`config.mk`:
```
export PLATFORM = asap7
export DESIGN_NAME = sprom_stream_reader
export DESIGN_NICKNAME = d
export VERILOG_FILES = /design/src/rtl/sprom_stream_pkg.sv /design/src/rtl/sprom_stream_fifo.sv /design/src/rtl/sprom_stream_reader.sv
export SDC_FILE = /design/constraint.sdc
export NUM_CORES = 1
export LEC_CHECK = 0
export ABC_AREA = 1
export ABC_CLOCK_PERIOD_IN_PS = 280
export BUFFER_PORTS_ARGS = -buffer_cell BUFx2_ASAP7_75t_R
export CORE_MARGIN = 1.5
export CORE_UTILIZATION = 50
export CORNER = TC
export DETAILED_ROUTE_END_ITERATION = 6
export PLACE_DENSITY_LB_ADDON = 0.25
export SYNTH_ARGS = -nofsm -noshare
export SYNTH_HDL_FRONTEND = slang
export SYNTH_SLANG_ARGS = --single-unit
```
`constraint.sdc`:
```
# times in ps, capacitances in fF
create_clock -name CLK_I -period 280 [get_ports CLK_I]
set_input_delay 14 -clock CLK_I [delete_from_list [all_inputs] [get_ports CLK_I]]
set_output_delay 14 -clock CLK_I [all_outputs]
set_load 1 [all_outputs]
```
`src/rtl/sprom_stream_pkg.sv`:
```
// Shared definitions for the SPROM stream reader.
//   state_t      : sequencer states
//   ad_width()   : ROM address width derived from ROM depth
//   read_latency(): SPROM read latency from its OUTPUT_REG setting
package sprom_stream_pkg;

  typedef enum logic [1:0] {
    IDLE  = 2'd0,
    RUN   = 2'd1,
    DRAIN = 2'd2
  } state_t;

  // One cycle for the registered array read, plus one more with OUTPUT_REG.
  localparam int BASE_LATENCY = 1;

  function automatic int ad_width(input int depth);
    return (depth >= 2) ? $clog2(depth) : 1;
  endfunction

  function automatic int read_latency(input int output_reg);
    return (output_reg != 0) ? BASE_LATENCY + 1 : BASE_LATENCY;
  endfunction

endpackage

```
`src/rtl/sprom_stream_fifo.sv`:
```
// Synchronous output buffer for the stream reader (no fall-through).
// Ports:
//   clk, rst      : clock, synchronous active-high reset
//   push, wdata   : write request and word
//   pop, rdata    : read request and head word
//   flush         : synchronous clear of all entries
//   full, empty   : occupancy flags
//   count         : number of stored words
module sprom_stream_fifo #(
  parameter int WIDTH = 9,
  parameter int DEPTH = 4,
  localparam int PW = (DEPTH > 1) ? $clog2(DEPTH) : 1,
  localparam int CW = $clog2(DEPTH + 1)
) (
  input  logic             clk,
  input  logic             rst,
  input  logic             push,
  input  logic [WIDTH-1:0] wdata,
  input  logic             pop,
  output logic [WIDTH-1:0] rdata,
  input  logic             flush,
  output logic             full,
  output logic             empty,
  output logic [CW-1:0]    count
);

  logic [WIDTH-1:0] mem [DEPTH];
  logic [PW-1:0]    rd_ptr;
  logic [PW-1:0]    wr_ptr;
  logic             do_push;
  logic             do_pop;

  function automatic logic [PW-1:0] next_ptr(input logic [PW-1:0] p);
    return (p == PW'(DEPTH - 1)) ? '0 : p + PW'(1);
  endfunction

  assign empty   = (count == '0);
  assign full    = (count == CW'(DEPTH));
  assign do_pop  = pop && !empty;
  // A push into a full buffer is only accepted when the head leaves in the same cycle.
  assign do_push = push && (!full || do_pop);
  assign rdata   = mem[rd_ptr];

  // Storage, pointers and occupancy count.
  always_ff @(posedge clk) begin
    if (rst) begin
      rd_ptr <= '0;
      wr_ptr <= '0;
      count  <= '0;
      for (int i = 0; i < DEPTH; i++) begin
        mem[i] <= '0;
      end
    end else if (flush) begin
      rd_ptr <= '0;
      wr_ptr <= '0;
      count  <= '0;
    end else begin
      if (do_push) begin
        mem[wr_ptr] <= wdata;
        wr_ptr      <= next_ptr(wr_ptr);
      end
      if (do_pop) begin
        rd_ptr <= next_ptr(rd_ptr);
      end
      if (do_push && !do_pop) begin
        count <= count + CW'(1);
      end else if (!do_push && do_pop) begin
        count <= count - CW'(1);
      end else begin
        count <= count;
      end
    end
  end

endmodule

```
`src/rtl/sprom_stream_reader.sv`:
```
// Turns a (base, length) command into a valid/ready stream of SPROM words,
// hiding the SPROM read latency and absorbing downstream backpressure.
// Ports:
//   CLK_I, RST_I                 : clock, synchronous active-high reset
//   START_I, BASE_ADDR_I,
//   LENGTH_I, LOOP_I, ABORT_I    : command interface
//   ROM_RADDR_O, ROM_RDATA_I     : SPROM read port (SPROM lives in the parent)
//   M_DATA_O, M_VALID_O,
//   M_READY_I, M_LAST_O          : output stream
//   BUSY_O                       : high whenever not idle
module sprom_stream_reader
  import sprom_stream_pkg::*;
#(
  parameter int DATA_WIDTH = 8,
  parameter int DEPTH      = 256,
  parameter int OUTPUT_REG = 0,
  parameter int FIFO_DEPTH = 4,
  localparam int AD_WIDTH  = ad_width(DEPTH)
) (
  input  logic                  CLK_I,
  input  logic                  RST_I,
  input  logic                  START_I,
  input  logic [AD_WIDTH-1:0]   BASE_ADDR_I,
  input  logic [AD_WIDTH:0]     LENGTH_I,
  input  logic                  LOOP_I,
  input  logic                  ABORT_I,
  output logic [AD_WIDTH-1:0]   ROM_RADDR_O,
  input  logic [DATA_WIDTH-1:0] ROM_RDATA_I,
  output logic [DATA_WIDTH-1:0] M_DATA_O,
  output logic                  M_VALID_O,
  input  logic                  M_READY_I,
  output logic                  M_LAST_O,
  output logic                  BUSY_O
);

  localparam int L  = read_latency(OUTPUT_REG);
  localparam int CW = $clog2(FIFO_DEPTH + 1);
  localparam int IW = $clog2(L + 1) + 1;
  localparam logic [AD_WIDTH:0] DEPTH_LEN = (AD_WIDTH + 1)'(DEPTH);

  if (FIFO_DEPTH < L + 1) begin : g_fifo_depth_check
    $error("FIFO_DEPTH must be at least the SPROM read latency plus one");
  end

  state_t              state;
  logic [AD_WIDTH-1:0] addr;
  logic [AD_WIDTH-1:0] base;
  logic [AD_WIDTH:0]   remaining;
  logic [AD_WIDTH:0]   length;
  logic                loop_mode;
  logic                busy;
  logic [L-1:0]        pipe_valid;
  logic [L-1:0]        pipe_last;
  logic [IW-1:0]       inflight;
  logic [AD_WIDTH:0]   len_clamped;
  logic                issue;
  logic                last_issue;
  logic                fifo_push;
  logic                fifo_pop;
  logic                fifo_full;
  logic                fifo_empty;
  logic [CW-1:0]       fifo_count;
  logic [DATA_WIDTH:0] fifo_head;

  assign len_clamped = (LENGTH_I > DEPTH_LEN) ? DEPTH_LEN : LENGTH_I;
  assign last_issue  = (remaining == (AD_WIDTH + 1)'(1));

  // Number of reads whose data has not yet reached the buffer.
  always_comb begin
    inflight = '0;
    for (int i = 0; i < L; i++) begin
      inflight = inflight + IW'(pipe_valid[i]);
    end
  end

  // A read is issued only when the buffer is guaranteed a slot for its data.
  assign issue = (state == RUN) && !ABORT_I && !fifo_full &&
                 ((int'(fifo_count) + int'(inflight)) < FIFO_DEPTH);

  // The address register is the SPROM address; SPROM samples it on an issue cycle.
  assign ROM_RADDR_O = addr;
  assign BUSY_O      = busy;

  // Sequencer: command latch, address/remaining counters and state.
  always_ff @(posedge CLK_I) begin
    if (RST_I) begin
      state     <= IDLE;
      addr      <= '0;
      base      <= '0;
      remaining <= '0;
      length    <= '0;
      loop_mode <= 1'b0;
      busy      <= 1'b0;
    end else if (ABORT_I) begin
      state <= IDLE;
      busy  <= 1'b0;
    end else begin
      case (state)
        IDLE: begin
          if (START_I && (LENGTH_I != '0)) begin
            base      <= BASE_ADDR_I;
            addr      <= BASE_ADDR_I;
            length    <= len_clamped;
            remaining <= len_clamped;
            loop_mode <= LOOP_I;
            state     <= RUN;
            busy      <= 1'b1;
          end
        end
        RUN: begin
          if (issue) begin
            if (last_issue) begin
              if (loop_mode) begin
                addr      <= base;
                remaining <= length;
              end else begin
                // Address stays on the final word so the ROM port shows exactly the swept range.
                state <= DRAIN;
              end
            end else begin
              addr      <= addr + AD_WIDTH'(1);
              remaining <= remaining - (AD_WIDTH + 1)'(1);
            end
          end
        end
        DRAIN: begin
          if ((inflight == '0) && fifo_empty) begin
            state <= IDLE;
            busy  <= 1'b0;
          end
        end
        default: begin
          state <= IDLE;
          busy  <= 1'b0;
        end
      endcase
    end
  end

  // In-flight tags travel alongside each read so that the tag at the last stage
  // lines up with the matching SPROM data.
  always_ff @(posedge CLK_I) begin
    if (RST_I || ABORT_I) begin
      pipe_valid <= '0;
      pipe_last  <= '0;
    end else begin
      pipe_valid[0] <= issue;
      pipe_last[0]  <= issue && last_issue;
      for (int i = 1; i < L; i++) begin
        pipe_valid[i] <= pipe_valid[i-1];
        pipe_last[i]  <= pipe_last[i-1];
      end
    end
  end

  assign fifo_push = pipe_valid[L-1];
  assign fifo_pop  = !fifo_empty && M_READY_I;

  sprom_stream_fifo #(
    .WIDTH (DATA_WIDTH + 1),
    .DEPTH (FIFO_DEPTH)
  ) u_fifo (
    .clk   (CLK_I),
    .rst   (RST_I),
    .push  (fifo_push),
    .wdata ({ROM_RDATA_I, pipe_last[L-1]}),
    .pop   (fifo_pop),
    .rdata (fifo_head),
    .flush (ABORT_I),
    .full  (fifo_full),
    .empty (fifo_empty),
    .count (fifo_count)
  );

  assign M_VALID_O = !fifo_empty;
  assign M_DATA_O  = fifo_head[DATA_WIDTH:1];
  assign M_LAST_O  = fifo_head[0];

endmodule

```
`asap7_excerpts/config.mk`:
```
# Excerpt of asap7/config.mk
# A value set with ?= is a default, which the design's own settings replace.
export DONT_USE_CELLS          = *x1p*_ASAP7* *xp*_ASAP7*
export DONT_USE_CELLS          += SDF* ICG*
export MIN_ROUTING_LAYER       ?= M2
export MIN_CLK_ROUTING_LAYER   ?= M4
export MAX_ROUTING_LAYER       ?= M7
```
`asap7_excerpts/tech.lef`:
```
# Excerpt of asap7/lef/asap7_tech_1x_201209.lef
LAYER M2
  TYPE ROUTING ;
  DIRECTION HORIZONTAL ;
  WIDTH 0.018 ;
  PITCH 0.045 0.036 ;
END M2
LAYER M3
  TYPE ROUTING ;
  DIRECTION VERTICAL ;
  PITCH 0.036 ;
  WIDTH 0.018 ;
END M3
LAYER M4
  TYPE ROUTING ;
  DIRECTION HORIZONTAL ;
  PITCH 0.048 ;
  WIDTH 0.024 ;
END M4
LAYER M5
  TYPE ROUTING ;
  DIRECTION VERTICAL ;
  PITCH 0.048 ;
  WIDTH 0.024 ;
END M5
LAYER M6
  TYPE ROUTING ;
  DIRECTION HORIZONTAL ;
  PITCH 0.064 ;
  WIDTH 0.032 ;
END M6
LAYER M7
  TYPE ROUTING ;
  DIRECTION VERTICAL ;
  PITCH 0.064 ;
  WIDTH 0.032 ;
  TYPE ROUTING ;
  DIRECTION VERTICAL ;
END M7
# Excerpt of asap7/lef/asap7sc7p5t_28_R_1x_220121a.lef
SITE asap7sc7p5t
  CLASS CORE ;
  SIZE 0.054 BY 0.270 ;
END asap7sc7p5t
```
`asap7_excerpts/setRC.tcl`:
```
# Excerpt of asap7/setRC.tcl
# kohm/um and fF/um, for estimates until the routed wires are extracted.
set_layer_rc -layer M2 -resistance 4.62311E-02 -capacitance 1.84542E-01
set_layer_rc -layer M3 -resistance 3.63251E-02 -capacitance 1.53955E-01
set_layer_rc -layer M4 -resistance 2.03083E-02 -capacitance 1.89434E-01
set_layer_rc -layer M5 -resistance 1.93005E-02 -capacitance 1.71593E-01
set_layer_rc -layer M6 -resistance 1.18619E-02 -capacitance 1.76146E-01
set_layer_rc -layer M7 -resistance 1.25311E-02 -capacitance 1.47030E-01
set_wire_rc -signal -resistance 3.23151E-02 -capacitance 1.73323E-01
set_wire_rc -clock -resistance 5.13971E-02 -capacitance 1.44549E-01
```
`asap7_excerpts/cells.lib`:
```
/* An excerpt, not the whole library; the values are those that the flow read. Cells: for some kinds
   of gate, the type with the most total area after synthesis (run 1). Some cells of the worst setup
   path after synthesis (run 1) are included. Some of that path's arcs have their delay table, in
   full. Units and nominal conditions, the same in each file, are given once. Other cells,
   attributes and tables are omitted. */
/* asap7/lib/NLDM/asap7sc7p5t_AO_RVT_TT_nldm_211120.lib.gz */
library (asap7sc7p5t_AO_RVT_TT_nldm_211120) {
  delay_model : table_lookup;
  capacitive_load_unit (1,ff);
  leakage_power_unit : "1pW";
  time_unit : "1ps";
  voltage_unit : "1V";
  input_threshold_pct_fall : 50;
  input_threshold_pct_rise : 50;
  nom_temperature : 25;
  nom_voltage : 0.7;
  output_threshold_pct_fall : 50;
  output_threshold_pct_rise : 50;
  slew_lower_threshold_pct_fall : 10;
  slew_lower_threshold_pct_rise : 10;
  slew_upper_threshold_pct_fall : 90;
  slew_upper_threshold_pct_rise : 90;
  operating_conditions (PVT_0P7V_25C) {
    process : 1;
    temperature : 25;
    voltage : 0.7;
  }
  cell (AO21x1_ASAP7_75t_R) {
    area : 0.08748;
    leakage_power () {
      value : 121.333;
    }
    pin (Y) {
      direction : output;
      function : "(A1 * A2) + (B)";
      max_capacitance : 46.08;
    }
    pin (A1) {
      direction : input;
      capacitance : 0.556025;
    }
    pin (A2) {
      direction : input;
      capacitance : 0.57002;
    }
    pin (B) {
      direction : input;
      capacitance : 0.570737;
    }
  }
}
/* asap7/lib/NLDM/asap7sc7p5t_SEQ_RVT_TT_nldm_220123.lib */
library (asap7sc7p5t_SEQ_RVT_TT_nldm_220123) {
  cell (DFFHQNx1_ASAP7_75t_R) {
    area : 0.2916;
    leakage_power () {
      value : 229.737;
    }
    pin (QN) {
      direction : output;
      function : "IQN";
      max_capacitance : 46.08;
    }
    pin (CLK) {
      direction : input;
      capacitance : 0.474736;
    }
    pin (D) {
      direction : input;
      capacitance : 0.558822;
    }
    ff (IQN,IQNN) {
      clocked_on : "CLK";
      next_state : "!D";
    }
  }
}
/* asap7/lib/NLDM/asap7sc7p5t_SIMPLE_RVT_TT_nldm_211120.lib.gz */
library (asap7sc7p5t_SIMPLE_RVT_TT_nldm_211120) {
  lu_table_template (delay_template_7x7_x1) {
    variable_1 : input_net_transition;
    variable_2 : total_output_net_capacitance;
  }
  cell (NOR2x1_ASAP7_75t_R) {
    area : 0.08748;
    leakage_power () {
      value : 82.0628;
    }
    pin (Y) {
      direction : output;
      function : "(!A * !B)";
      max_capacitance : 46.08;
      timing () {
        related_pin : "B";
        timing_sense : negative_unate;
        timing_type : combinational;
        cell_rise (delay_template_7x7_x1) {
          index_1 ("5, 10, 20, 40, 80, 160, 320");
          index_2 ("0.72, 1.44, 2.88, 5.76, 11.52, 23.04, 46.08");
          values ( \
            "8.21993, 11.1629, 16.8677, 28.0452, 50.4656, 95.2178, 184.709", \
            "9.71345, 12.7294, 18.3724, 29.6078, 52.0548, 96.8005, 186.4", \
            "12.2779, 15.8252, 21.623, 32.8967, 55.2697, 99.886, 189.438", \
            "15.6756, 20.4139, 27.8606, 39.4473, 61.8779, 106.531, 195.971", \
            "19.9003, 26.358, 36.3008, 51.8688, 75.5422, 120.47, 208.914", \
            "25.2662, 33.8815, 47.4124, 68.0857, 99.8104, 147.629, 237.408", \
            "31.9081, 43.0836, 61.2083, 89.1961, 132.093, 195.567, 292.277" \
          );
        }
      }
    }
    pin (A) {
      direction : input;
      capacitance : 1.00136;
    }
    pin (B) {
      direction : input;
      capacitance : 1.01718;
    }
  }
  cell (OR2x2_ASAP7_75t_R) {
    area : 0.08748;
    pin (Y) {
      direction : output;
      function : "(A) + (B)";
      max_capacitance : 92.16;
      timing () {
        related_pin : "A";
        timing_sense : positive_unate;
        timing_type : combinational;
        cell_fall (delay_template_7x7_x1) {
          index_1 ("5, 10, 20, 40, 80, 160, 320");
          index_2 ("1.44, 2.88, 5.76, 11.52, 23.04, 46.08, 92.16");
          values ( \
            "23.2918, 26.7255, 32.4017, 42.4112, 61.4513, 99.0137, 173.956", \
            "24.6665, 28.09, 33.7801, 43.8243, 62.8844, 100.444, 175.38", \
            "27.2694, 30.695, 36.3814, 46.4346, 65.4767, 103.042, 177.969", \
            "31.9169, 35.3714, 41.1203, 51.1075, 70.1353, 107.706, 182.579", \
            "38.7276, 42.3863, 48.3044, 58.5858, 77.6791, 115.239, 190.132", \
            "48.0485, 51.9842, 58.2556, 68.774, 88.0652, 125.72, 200.74", \
            "60.8858, 65.2665, 72.0401, 82.9915, 102.564, 140.017, 214.952" \
          );
        }
      }
    }
    pin (A) {
      direction : input;
      capacitance : 0.506717;
    }
    pin (B) {
      direction : input;
      capacitance : 0.520764;
    }
  }
}
```
== Use of the excerpt's cells after synthesis (run 1) ==
{| class="wikitable"
|+ Instances and area
! cell !! count !! total area (µm²)
|-
| DFFHQNx1 || 85 || 24.786
|-
| AO21x1 || 76 || 6.648
|-
| NOR2x1 || 74 || 6.474
|-
| OR2x2 || 2 || 0.175
|-
| types not in the excerpt (26) || 335 || 31.522
|-
| total || 572 || 69.605
|}

== Slew, load and delay along the worst setup path after synthesis (run 1) ==
Ideal clock, no wire load.

* Path type: register -> register
* Clock arrival at the launching flip-flop: 0.0 ps

{| class="wikitable"
|+ Arcs
! cell !! pins !! edge in and out !! input slew (ps) !! output load (fF) !! arc delay (ps)
|-
| DFFHQNx1 || CLK to QN || rise to fall || 0.0 || 2.97 || 57.6
|-
| OR2x2 || A to Y || fall to fall || 35.6 || 0.95 || 29.7
|-
| OAI21x1 || A2 to Y || fall to rise || 10.1 || 5.61 || 30.8
|-
| NOR2x2 || B to Y || rise to fall || 55.4 || 3.29 || 23.3
|-
| AO21x1 || A1 to Y || fall to fall || 24.6 || 0.63 || 25.3
|-
| BUFx3 || A to Y || fall to fall || 9.6 || 8.75 || 27.6
|-
| BUFx3 || A to Y || fall to fall || 23.9 || 5.94 || 29.5
|-
| NOR2x1 || B to Y || fall to rise || 18.1 || 0.57 || 11.0
|-
| AO21x2 || B to Y || rise to rise || 12.7 || 0.56 || 16.3
|}

* Arrival time: 251.2 ps
* Required time: 262.8 ps
* Path slack: 11.6 ps

==> impl_metrics.csv, run 1 <==
group,metric,value,unit
grt,grt_usage,7.90,%
grt,m4_usage,1.86,%
die,die_height,14.8,µm
grt,gr-max-usage-layer,"M2",
timing,tightest_slew,109,ps
grt,grtUsagem3,15.3,%
logic_synthesis,synth_comb_area_leader,"compound AO/OA/AOI/OAI gates",
logic_synthesis,synthTopCellsByArea,"DFFHQNx1 (36%), AO21x1 (9.6%), NOR2x1 (9.3%)",
critical_path,start_kind,"flip-flop",
grt,grt.overflow.total,0,
grt,grt_max_degree,31,
status,status,"completed",
logic_synthesis,syn_inst,572,
cells_and_area,nNetsFinal,727,
timing,max_slew_margin,66.0,%
clocking,cts_max_level,3,
detailed_routing,vias_per_cell,6.42,
detailed_routing,num_vias,5051,
timing,final-max-slew-violation-count,0,
die,core_region_area,137,µm²
logic_synthesis,synth_fa_ha_area_share,0,%
critical_path,crit_fanout,9,
detailed_routing,ant_nets,0,
cells_and_area,antenna_cells,0,
critical_path,cp_data_required_time,334,ps
detailed_routing,drt_first_pass_iters,3,
die,fp-row-count,43,
logic_synthesis,ys_types,30,
logic_synthesis,syn_area_per_cell,0.122,µm²
critical_path,crit_type,"reg2reg",
logic_synthesis,yosys_warnings,1,
cells_and_area,seqCellArea,24.8,µm²
placement,port_buffers,49,
flow_run,maxCapViolations,0,
worst_hold_path,worstHoldPathType,"in2reg",
cells_and_area,multi_input_area,39.5,µm²
logic_synthesis,netlist_area,69.6,µm²
logic_synthesis,synth_compound_area_share,28.0,%
power,leakage,76.2,nW
logic_synthesis,synth.top_cell.area_share,35.6,%
clocking,cts_buffers,9,
cells_and_area,layout-drive-gt1-share,33.2,%
critical_path,critPathArrivalTime,322,ps
power,power_density,9380,mW/mm²
placement,place_inst,711,
detailed_routing,drtIter0Drc,77,
timing,skew,4.69,ps
clocking,cts_buffer_depth,2,
die,start_util,50.9,%
power,worst_ir_drop_vdd,3470,µV
timing,final-setup-viol-count,0,
timing,hold_viol_final,0,
critical_path,end_kind,"flip-flop",
grt,grt_pass1_wl,2.22,mm
logic_synthesis,synthXorXnorAreaFrac,1.84,%
cells_and_area,final_cell_count_no_fill,787,
cells_and_area,fin_util,61.0,%
die,die_w,14.8,µm
detailed_routing,drt-total-wl,1.37,mm
clocking,path_clk_slew,30,ps
die,die_area,219,µm²
timing,rsz0062_at_grt,"false",
placement,place.gp.congestion,0.528,
logic_synthesis,synth_top_area_cell,"DFFHQNx1",
power,report.power.total,0.782,mW
timing,fin_crit_sh,96.0,%
cells_and_area,fill_cells,723,
logic_synthesis,synth.net_count,603,
timing,max_clock_freq,3.72,GHz
cells_and_area,areaGrowthSynthToFinish,19.8,%
clocking,cts_sinks,85,
logic_synthesis,synth-simple-area-share,26.8,%
logic_synthesis,yosysSeqAreaShare,35.6,%
clocking,cts-root-buf,"BUFx4",
die,ioPinCount,50,
clocking,clock_latency,67,ps
grt,grt_use_m2,18.8,%
clocking,cts_tree,"built",
logic_synthesis,synth_seq_cells,85,
detailed_routing,route.detailed.drc,0,
timing,fin_crit,269,ps
grt,first_global_vias,4776,
detailed_routing,post_drt_wl_per_cell,1.74,µm
placement,place_hpwl,969,µm
## cells in the mapped netlist (all sizes together)
cell    instances
DFFHQN         85
AND2           22
AOI21          46
AO21           77
NAND3           7
BUF            26
OR4             1
OA21           26
NAND2          66
OAI22           1
XOR2            8
AO22           10
OR2             2
AOI22           1
NOR2           78
OR3             5
INV            67
OAI21          26
NOR3            3
OA211           1
AND3           14
## power breakdown
group	total (mW)	leakage (nW)	switching [mW]	internal, mW
Clock	0.252	2.54	0.145	0.107
Combinational	0.153	54.9	0.0830	0.0694
Sequential	0.378	18.8	0.00732	0.370
## sequential cells by signal, indices dropped and copies added, names as in the netlist, named ones only
signal	flops
fifo_push	1
BUSY_O	1
length	9
u_fifo.wr_ptr	2
ROM_RADDR_O	8
pipe_last	1
remaining	9
state	2
u_fifo.rd_ptr	2
loop_mode	1
u_fifo.count	3
base	8
u_fifo.mem	36
## critical path, cell delays in order, from the launching register on
cell	delay, ps
DFFHQNx1	58
BUFx3	25
OR2x2	24
OAI21x1	24
NOR2x2	21
AO21x1	61
NOR2x1	21
AO21x1	20
## per-layer routing
metal  vias up  wire (µm)
M3         216        653
M1        2106          -
M7           -          0
M4          34        108
M6           0          0
M2        2695        566
M5           0         38
## final timing paths
check        slack, ps       startpoint  cells after the start          endpoint
max                 11  u_fifo.count[2]                      7  u_fifo.mem[2][3]
min                  4   BASE_ADDR_I[0]                      5           base[0]
max reg2reg         11  u_fifo.count[2]                      7  u_fifo.mem[2][3]
min reg2reg         64           BUSY_O                      3            BUSY_O
## timing repair
item,in CTS,in global routing
hold endpoints to repair,72,6
gates resized for setup,1,6
pin swaps,1,1
hold buffers,47,6
endpoints found under the setup margin,14,10
setup buffers,2,5
## kinds of logic after synthesis
family | after synthesis
compound gates | 188
simple gates | 198
xor+xnor | 8
buf+inv | 93
flops | 85
## through the flow
step | setup WS [ps] | hold slack (ps) | setup TNS [ps] | instance area (µm²)
4_1_cts | 5.61 | 0.0233 | 0 | 82.4
6_report | 11.3 | 3.55 | 0 | 83.4
3_5_place_dp | -1.13 | 44.1 | -1.13 | 76.3
3_3_place_gp | 4.10 | 43.5 | 0 | 76.3
5_1_grt | 2.31 | 0.589 | 0 | 83.4
2_1_floorplan | 11.6 | 22.2 | 0 | 69.6
## layout by cell type (no fill, tap or decap), drive strengths merged
cell type,n
AND2,22
AND3,14
AO21,77
AO22,10
AOI21,46
AOI22,1
BUF,149
CKINVDC,2
DFFHQN,85
INV,71
NAND2,66
NAND3,7
NOR2,78
NOR3,3
OA21,26
OA211,1
OAI21,26
OAI22,1
OR2,2
OR3,5
OR4,1
XOR2,8
## layout make-up
| type | count | share of cell area [%] |
|---|---|---|
| repair buffers | 139 | 13.4 |
| clock buffers | 10 | 1.63 |
| inverters | 67 | 3.73 |
| well taps | 86 | 3.01 |
| clock inverters | 6 | 1.22 |
| multi-input cells | 394 | 47.3 |
| flip-flops and latches | 85 | 29.7 |
(Power assumes the default switching activity.)
==> run 2: changes to the inputs <==
- ABC_AREA: 1 -> not set
- ABC_CLOCK_PERIOD_IN_PS: 280 -> 250
- clock period: 280 -> 250 ps (I/O delays scaled with it)
==> run 2 against run 1 <==
The run now ends with setup timing unresolved; core utilization up 4.1 points; total power increased by 15%; critical path type is now reg2out; wire length grew 11%; hold slack got worse by 0.78 ps; design area up 3.3%; first-iteration DRC count increased by 40%; synthesized cell count shrank 7.7%; setup slack worse by 35 ps.
==> impl_metrics.csv, run 2 <==
group,metric,value,unit
status,status,"complete, but fails checks",
status,failed_checks,"setup timing",
timing,skew,5.01,ps
critical_path,crit_type,"reg2out",
timing,fin_crit_sh,110,%
detailed_routing,ant_nets,0,
timing,hold_viol_final,0,
critical_path,cpPeakStageDelay,65,ps
logic_synthesis,synth_seq_cells,85,
placement,place.gp.congestion,0.534,
timing,max_clock_freq,3.65,GHz
cells_and_area,largest_register_ffs,36,
logic_synthesis,synth.net_count,559,
detailed_routing,drt-total-wl,1.52,mm
cells_and_area,fill_cells,663,
critical_path,endpoint,"M_LAST_O",
flow_run,maxCapViolations,0,
logic_synthesis,synth.top_cell.area_share,36.2,%
clocking,cts_tree,"built",
logic_synthesis,yosys_warnings,1,
grt,grt_max_degree,40,
logic_synthesis,ys.flop_type,"DFFHQNx1",
cells_and_area,layout-drive-gt1-share,45.5,%
logic_synthesis,syn_area_per_cell,0.130,µm²
power,worst_ir_drop_vdd,4530,µV
cells_and_area,layout_common_cells,"BUFx2 (97), DFFHQNx1 (85), INVx1 (62)",
logic_synthesis,synth.most_common_cell,"DFFHQNx1",
critical_path,r2r-start,"remaining[8]",
die,ioPinCount,50,
critical_path,cp_slowest_cell,"DFFHQNx1",
die,die_area,216,µm²
logic_synthesis,netlist_area,68.4,µm²
critical_path,end_kind,"output pin",
placement,port_buffers,49,
logic_synthesis,async_flop_share,0,%
logic_synthesis,synthTopCellsByCount,"DFFHQNx1 (85), INVx1 (64), AO21x1 (48)",
placement,placed_cell_area,77.7,µm²
power,power_density,10400,mW/mm²
logic_synthesis,ys_types,44,
grt,first_global_vias,5010,
die,core_region_area,132,µm²
power,report.power.total,0.899,mW
logic_synthesis,synth_top_area_cell,"DFFHQNx1",
detailed_routing,num_vias,5535,
timing,fin_ws,-24.0,ps
timing,final-setup-viol-count,48,
clocking,cts-root-buf,"BUFx4",
timing,fin_crit,274,ps
clocking,cts_buffers,9,
placement,pre_cts_ws,-16.1,ps
die,fp-row-count,42,
critical_path,crit_fanout,18,
die,start_util,51.7,%
die,die_height,14.7,µm
timing,whs,2.77,ps
critical_path,crit_chain,"BUFx10 > NAND2x1 > OA211x2 > AO21x1 > BUFx2",
clocking,cts_buffer_depth,2,
clocking,path_clk_slew,30,ps
detailed_routing,drt_first_pass_iters,4,
cells_and_area,stdcell_area,86.1,µm²
cells_and_area,top_regs,"u_fifo.mem x36, length x9, remaining x9",
grt,grt.overflow.total,0,
detailed_routing,post_drt_wl_per_cell,1.98,µm
grt,grt_pass1_wl,2.36,mm
cells_and_area,nNetsFinal,711,
detailed_routing,route.detailed.drc,0,
cells_and_area,final_common_cell,"BUFx2",
die,die_w,14.7,µm
cells_and_area,areaGrowthSynthToFinish,25.9,%
detailed_routing,vias_per_cell,7.20,
critical_path,r2r_end,"remaining[5]",
timing,max_slew_margin,49.9,%
timing,rsz0062_at_grt,"true",
critical_path,cp_data_required_time,238,ps
logic_synthesis,yosysSeqAreaShare,36.2,%
timing,tightest_slew,160,ps
clocking,clock_latency,66,ps
critical_path,critPathArrivalTime,261,ps
detailed_routing,drtIter0Drc,108,
placement,place_hpwl,997,µm
power,leakage,87.6,nW
logic_synthesis,synthTopCellsByArea,"DFFHQNx1 (36%), AO21x1 (6.1%), OAI21x1 (6.1%)",
cells_and_area,antenna_cells,0,
critical_path,start_kind,"flip-flop",
cells_and_area,regMostFlops,"u_fifo.mem",
clocking,cts_sinks,85,
worst_hold_path,worstHoldPathType,"in2reg",
clocking,cts_max_level,3,
grt,grt_usage,8.44,%
logic_synthesis,syn_inst,528,
critical_path,reg2reg_slack,-17,ps
critical_path,r2r_cells,6,
timing,final-max-slew-violation-count,0,
==> run 2: area by class of cell <==
| class | count | area, µm² | share of cell area [%] |
|---|---|---|---|
| multi-input combinational | 343 | 38.4 | 44.6 |
| sequential | 85 | 24.8 | 28.8 |
| timing repair buffer | 176 | 15.5 | 17.9 |
| inverter | 65 | 2.89 | 3.35 |
| tap | 84 | 2.45 | 2.84 |
| clock buffer | 12 | 1.68 | 1.95 |
| clock inverter | 4 | 0.423 | 0.491 |
==> run 2: repair_timing <==
action	CTS	global route
endpoints found under the hold margin	58	4
resized for setup	21	9
hold buffers	43	4
setup buffers	8	3
endpoints found under the setup margin	71	73
pin swaps	19	26
gates cloned	5	4
==> run 2: where the power goes <==
part / internal, mW / switching, mW / leakage, nW
clock: 0.139 / 0.154 / 2.77
sequential: 0.416 / 0.00845 / 18.8
combinational: 0.0977 / 0.0837 / 66.0
total: 0.652 / 0.246 / 87.6
==> run 2: cells by family (layout without fill, tap and decap cells) <==
family | count (synthesis) | count (layout) | share of synthesized area, %
XOR/XNOR | 14 | 14 | 3.28
flip-flops | 85 | 85 | 36.2
buffers and inverters | 103 | 257 | 9.06
AND/OR/NAND/NOR | 143 | 145 | 21.5
AO/OA/AOI/OAI | 183 | 184 | 29.9
==> run 2: metrics by stage <==
stage / utilization, % / TNS, ps / cells
6_report: 65.1 / -494 / 769
3_5_place_dp: 58.7 / -468 / 687
3_3_place_gp: 58.7 / -330 / 687
4_1_cts: 64.3 / -319 / 759
5_1_grt: 65.1 / -915 / 769
2_1_floorplan: - / -407 / 528
==> run 2: worst max-delay path: cells and delay by family (launching register included) <==
family,cells,cell delay [ps]
buffers and inverters,2,56
AO/OA/AOI/OAI,2,61
flip-flops,1,65
AND/OR/NAND/NOR,1,11
==> run 2: per-layer routing <==
metal  track usage [%]  routed length, µm  vias up
M1                   -                  -     2157
M2                20.0                608     2961
M3                16.2                711      375
M4                2.06                150       42
M5                2.96                 51        0
M6                   0                  0        0
M7                   0                  0        -
==> run 2: how the worst min path moves through the flow <==
stage | start | endpoint | cells after the start
6_report | ROM_RDATA_I[6] | u_fifo.mem[0][7] | 4
5_1_grt | ROM_RDATA_I[6] | u_fifo.mem[0][7] | 4
4_1_cts | ROM_RDATA_I[0] | u_fifo.mem[0][1] | 4
3_5_place_dp | ROM_RDATA_I[2] | u_fifo.mem[0][3] | 2
3_3_place_gp | ROM_RDATA_I[6] | u_fifo.mem[0][7] | 2
2_1_floorplan | ROM_RDATA_I[0] | u_fifo.mem[0][1] | 1
==> run 3: changes to the inputs <==
- BUFFER_PORTS_ARGS: -buffer_cell BUFx2_ASAP7_75t_R -> -buffer_cell BUFx3_ASAP7_75t_R
==> run 3 against run 2 <==
The run still ends with setup timing unresolved; maximum frequency rose by 0.40%; combinational power rose by 4%; die area did not move; register-to-register slack barely moved; design area fell by 0.12%; wire length fell by 3.0%; via count fell by 0.90%; critical path type unchanged; largest cell class unchanged.
==> impl_metrics.csv, run 3 (same netlist as run 2, synthesis figures left out) <==
group,metric,value,unit
status,status,"complete, but fails checks",
status,failed_checks,"setup timing",
detailed_routing,drt_first_pass_iters,3,
cells_and_area,layout_common_cells,"BUFx3 (105), DFFHQNx1 (85), INVx1 (63)",
detailed_routing,route.detailed.drc,0,
grt,first_global_vias,4976,
critical_path,cp_slowest_cell,"DFFHQNx1",
die,ioPinCount,50,
grt,grtUsagem3,15.8,%
clocking,cts_max_level,3,
timing,rsz0062_at_grt,"true",
detailed_routing,num_vias,5485,
clocking,clock_latency,67,ps
cells_and_area,final_cell_count_no_fill,765,
clocking,cts_tree,"built",
cells_and_area,fill_cells,687,
grt,grt_use_m2,19.9,%
detailed_routing,m2Wirelength,579,µm
worst_hold_path,worstHoldPathType,"in2reg",
critical_path,crit_buf_inv,2,
die,fp-row-count,42,
placement,place.gp.congestion,0.556,
clocking,cts-root-buf,"BUFx4",
cells_and_area,regMostFlops,"u_fifo.mem",
clocking,cts_buffer_depth,2,
timing,fin_crit_sh,109,%
cells_and_area,layout-drive-gt1-share,44.6,%
grt,grt.overflow.total,0,
timing,final-setup-viol-count,44,
die,die_w,14.7,µm
die,start_util,51.7,%
flow_run,maxCapViolations,0,
die,die_height,14.7,µm
critical_path,start_kind,"flip-flop",
grt,m4_usage,2.83,%
detailed_routing,route.m4.wl,162,µm
cells_and_area,areaGrowthSynthToFinish,25.7,%
placement,place_inst,687,
clocking,path_clk_slew,26,ps
critical_path,crit_fanout,36,
critical_path,crit_type,"reg2out",
timing,fin_ws,-22.9,ps
timing,skew,5.14,ps
grt,grt_max_degree,40,
detailed_routing,drtIter0Drc,124,
timing,final-max-slew-violation-count,0,
die,die_area,216,µm²
timing,fin_crit,273,ps
clocking,cts_sinks,85,
critical_path,cpPeakStageDelay,57,ps
detailed_routing,ant_nets,0,
grt,gr-max-usage-layer,"M2",
placement,port_buffers,49,
clocking,cts_buffers,9,
grt,grt_usage,8.39,%
critical_path,end_kind,"output pin",
cells_and_area,final_common_cell,"BUFx3",
timing,hold_viol_final,0,
cells_and_area,antenna_cells,0,
detailed_routing,dr_wl_m3,689,µm
critical_path,crit_chain,"BUFx10 > NAND2x1 > OA211x2 > AO21x1 > BUFx3",
critical_path,cpLargestDelayFamily,"compound AO/OA/AOI/OAI gates",
detailed_routing,drt-total-wl,1.48,mm
detailed_routing,post_drt_wl_per_cell,1.93,µm
timing,max_slew_margin,47.9,%
critical_path,cp_data_required_time,238,ps
power,leakage,88.5,nW
cells_and_area,top_regs,"u_fifo.mem x36, length x9, remaining x9",
detailed_routing,vias_per_cell,7.17,
grt,grt_pass1_wl,2.36,mm
die,core_region_area,132,µm²
critical_path,critPathArrivalTime,260,ps
power,power_density,9850,mW/mm²
power,worst_ir_drop_vdd,3750,µV
timing,tightest_slew,167,ps
cells_and_area,largest_register_ffs,36,
cells_and_area,fin_util,65.0,%
cells_and_area,nNetsFinal,709,
placement,place_hpwl,1.02,mm
timing,max_clock_freq,3.66,GHz
run 3: worst register-to-register path: stages (launching register included):
cell and delay [ps]:
DFFHQNx1 63, OR3x2 40, AND5x2 24, AO211x2 40
BUFx6f 29, OA211x2 37, AOI221x1 16
run 3: stage by stage:
stage / total power [mW] / instance area (µm²) / worst slack (ps) / setup TNS (ps) / hold slack (ps)
after detailed placement: 0.604 / 78.2 / -12.5 / -414 / 40.4
after CTS: 0.843 / 84.9 / -18.3 / -379 / 1.91
final: 0.847 / 86.0 / -22.9 / -480 / 3.88
after floorplan: 0.556 / 69.4 / -31.9 / -407 / 20.7
after global routing: 0.868 / 86.0 / -29.6 / -813 / 0.203
after global placement: 0.603 / 78.2 / -6.51 / -190 / 40.1
run 3: path summary, 6_finish.rpt:
kind	startpoint	endpoint	slack [ps]	depth (start not counted)
worst max-delay path	flip-flop	M_DATA_O[2]	-23	5
worst min-delay path	ROM_RDATA_I[7]	u_fifo.mem[0][8]	4	4
worst max register to register	u_fifo.count[0]	remaining[4]	-16	6
worst min register to register	u_fifo.mem[3][4]	u_fifo.mem[3][4]	51	1
run 3: what timing repair did:
item,4_1_cts,5_1_grt
setup buffers,9,7
setup endpoints to repair,61,66
hold buffers,45,1
pin swaps,10,22
resized for setup,23,9
cloned,2,2
hold endpoints to repair,60,1
run 3: power by group:
part | internal (mW) | switching [mW]
Sequential | 0.416 | 0.00853
Combinational | 0.105 | 0.0847
Clock | 0.0947 | 0.139
run 3: metal layers:
layer | vias up | share of wire, %
M3 | 358 | 47
M7 | - | 0
M4 | 44 | 11
M1 | 2147 | -
M2 | 2936 | 39
M5 | 0 | 3.0
M6 | 0 | 0
run 3: cell type report:
type	instances	area, µm²	area share [%]
sequential	85	24.8	28.8
tap	84	2.45	2.85
multi-input combinational	342	38.3	44.5
clock inverter	3	0.248	0.288
inverter	65	2.87	3.34
timing repair buffer	175	16.2	18.8
clock buffer	11	1.24	1.44
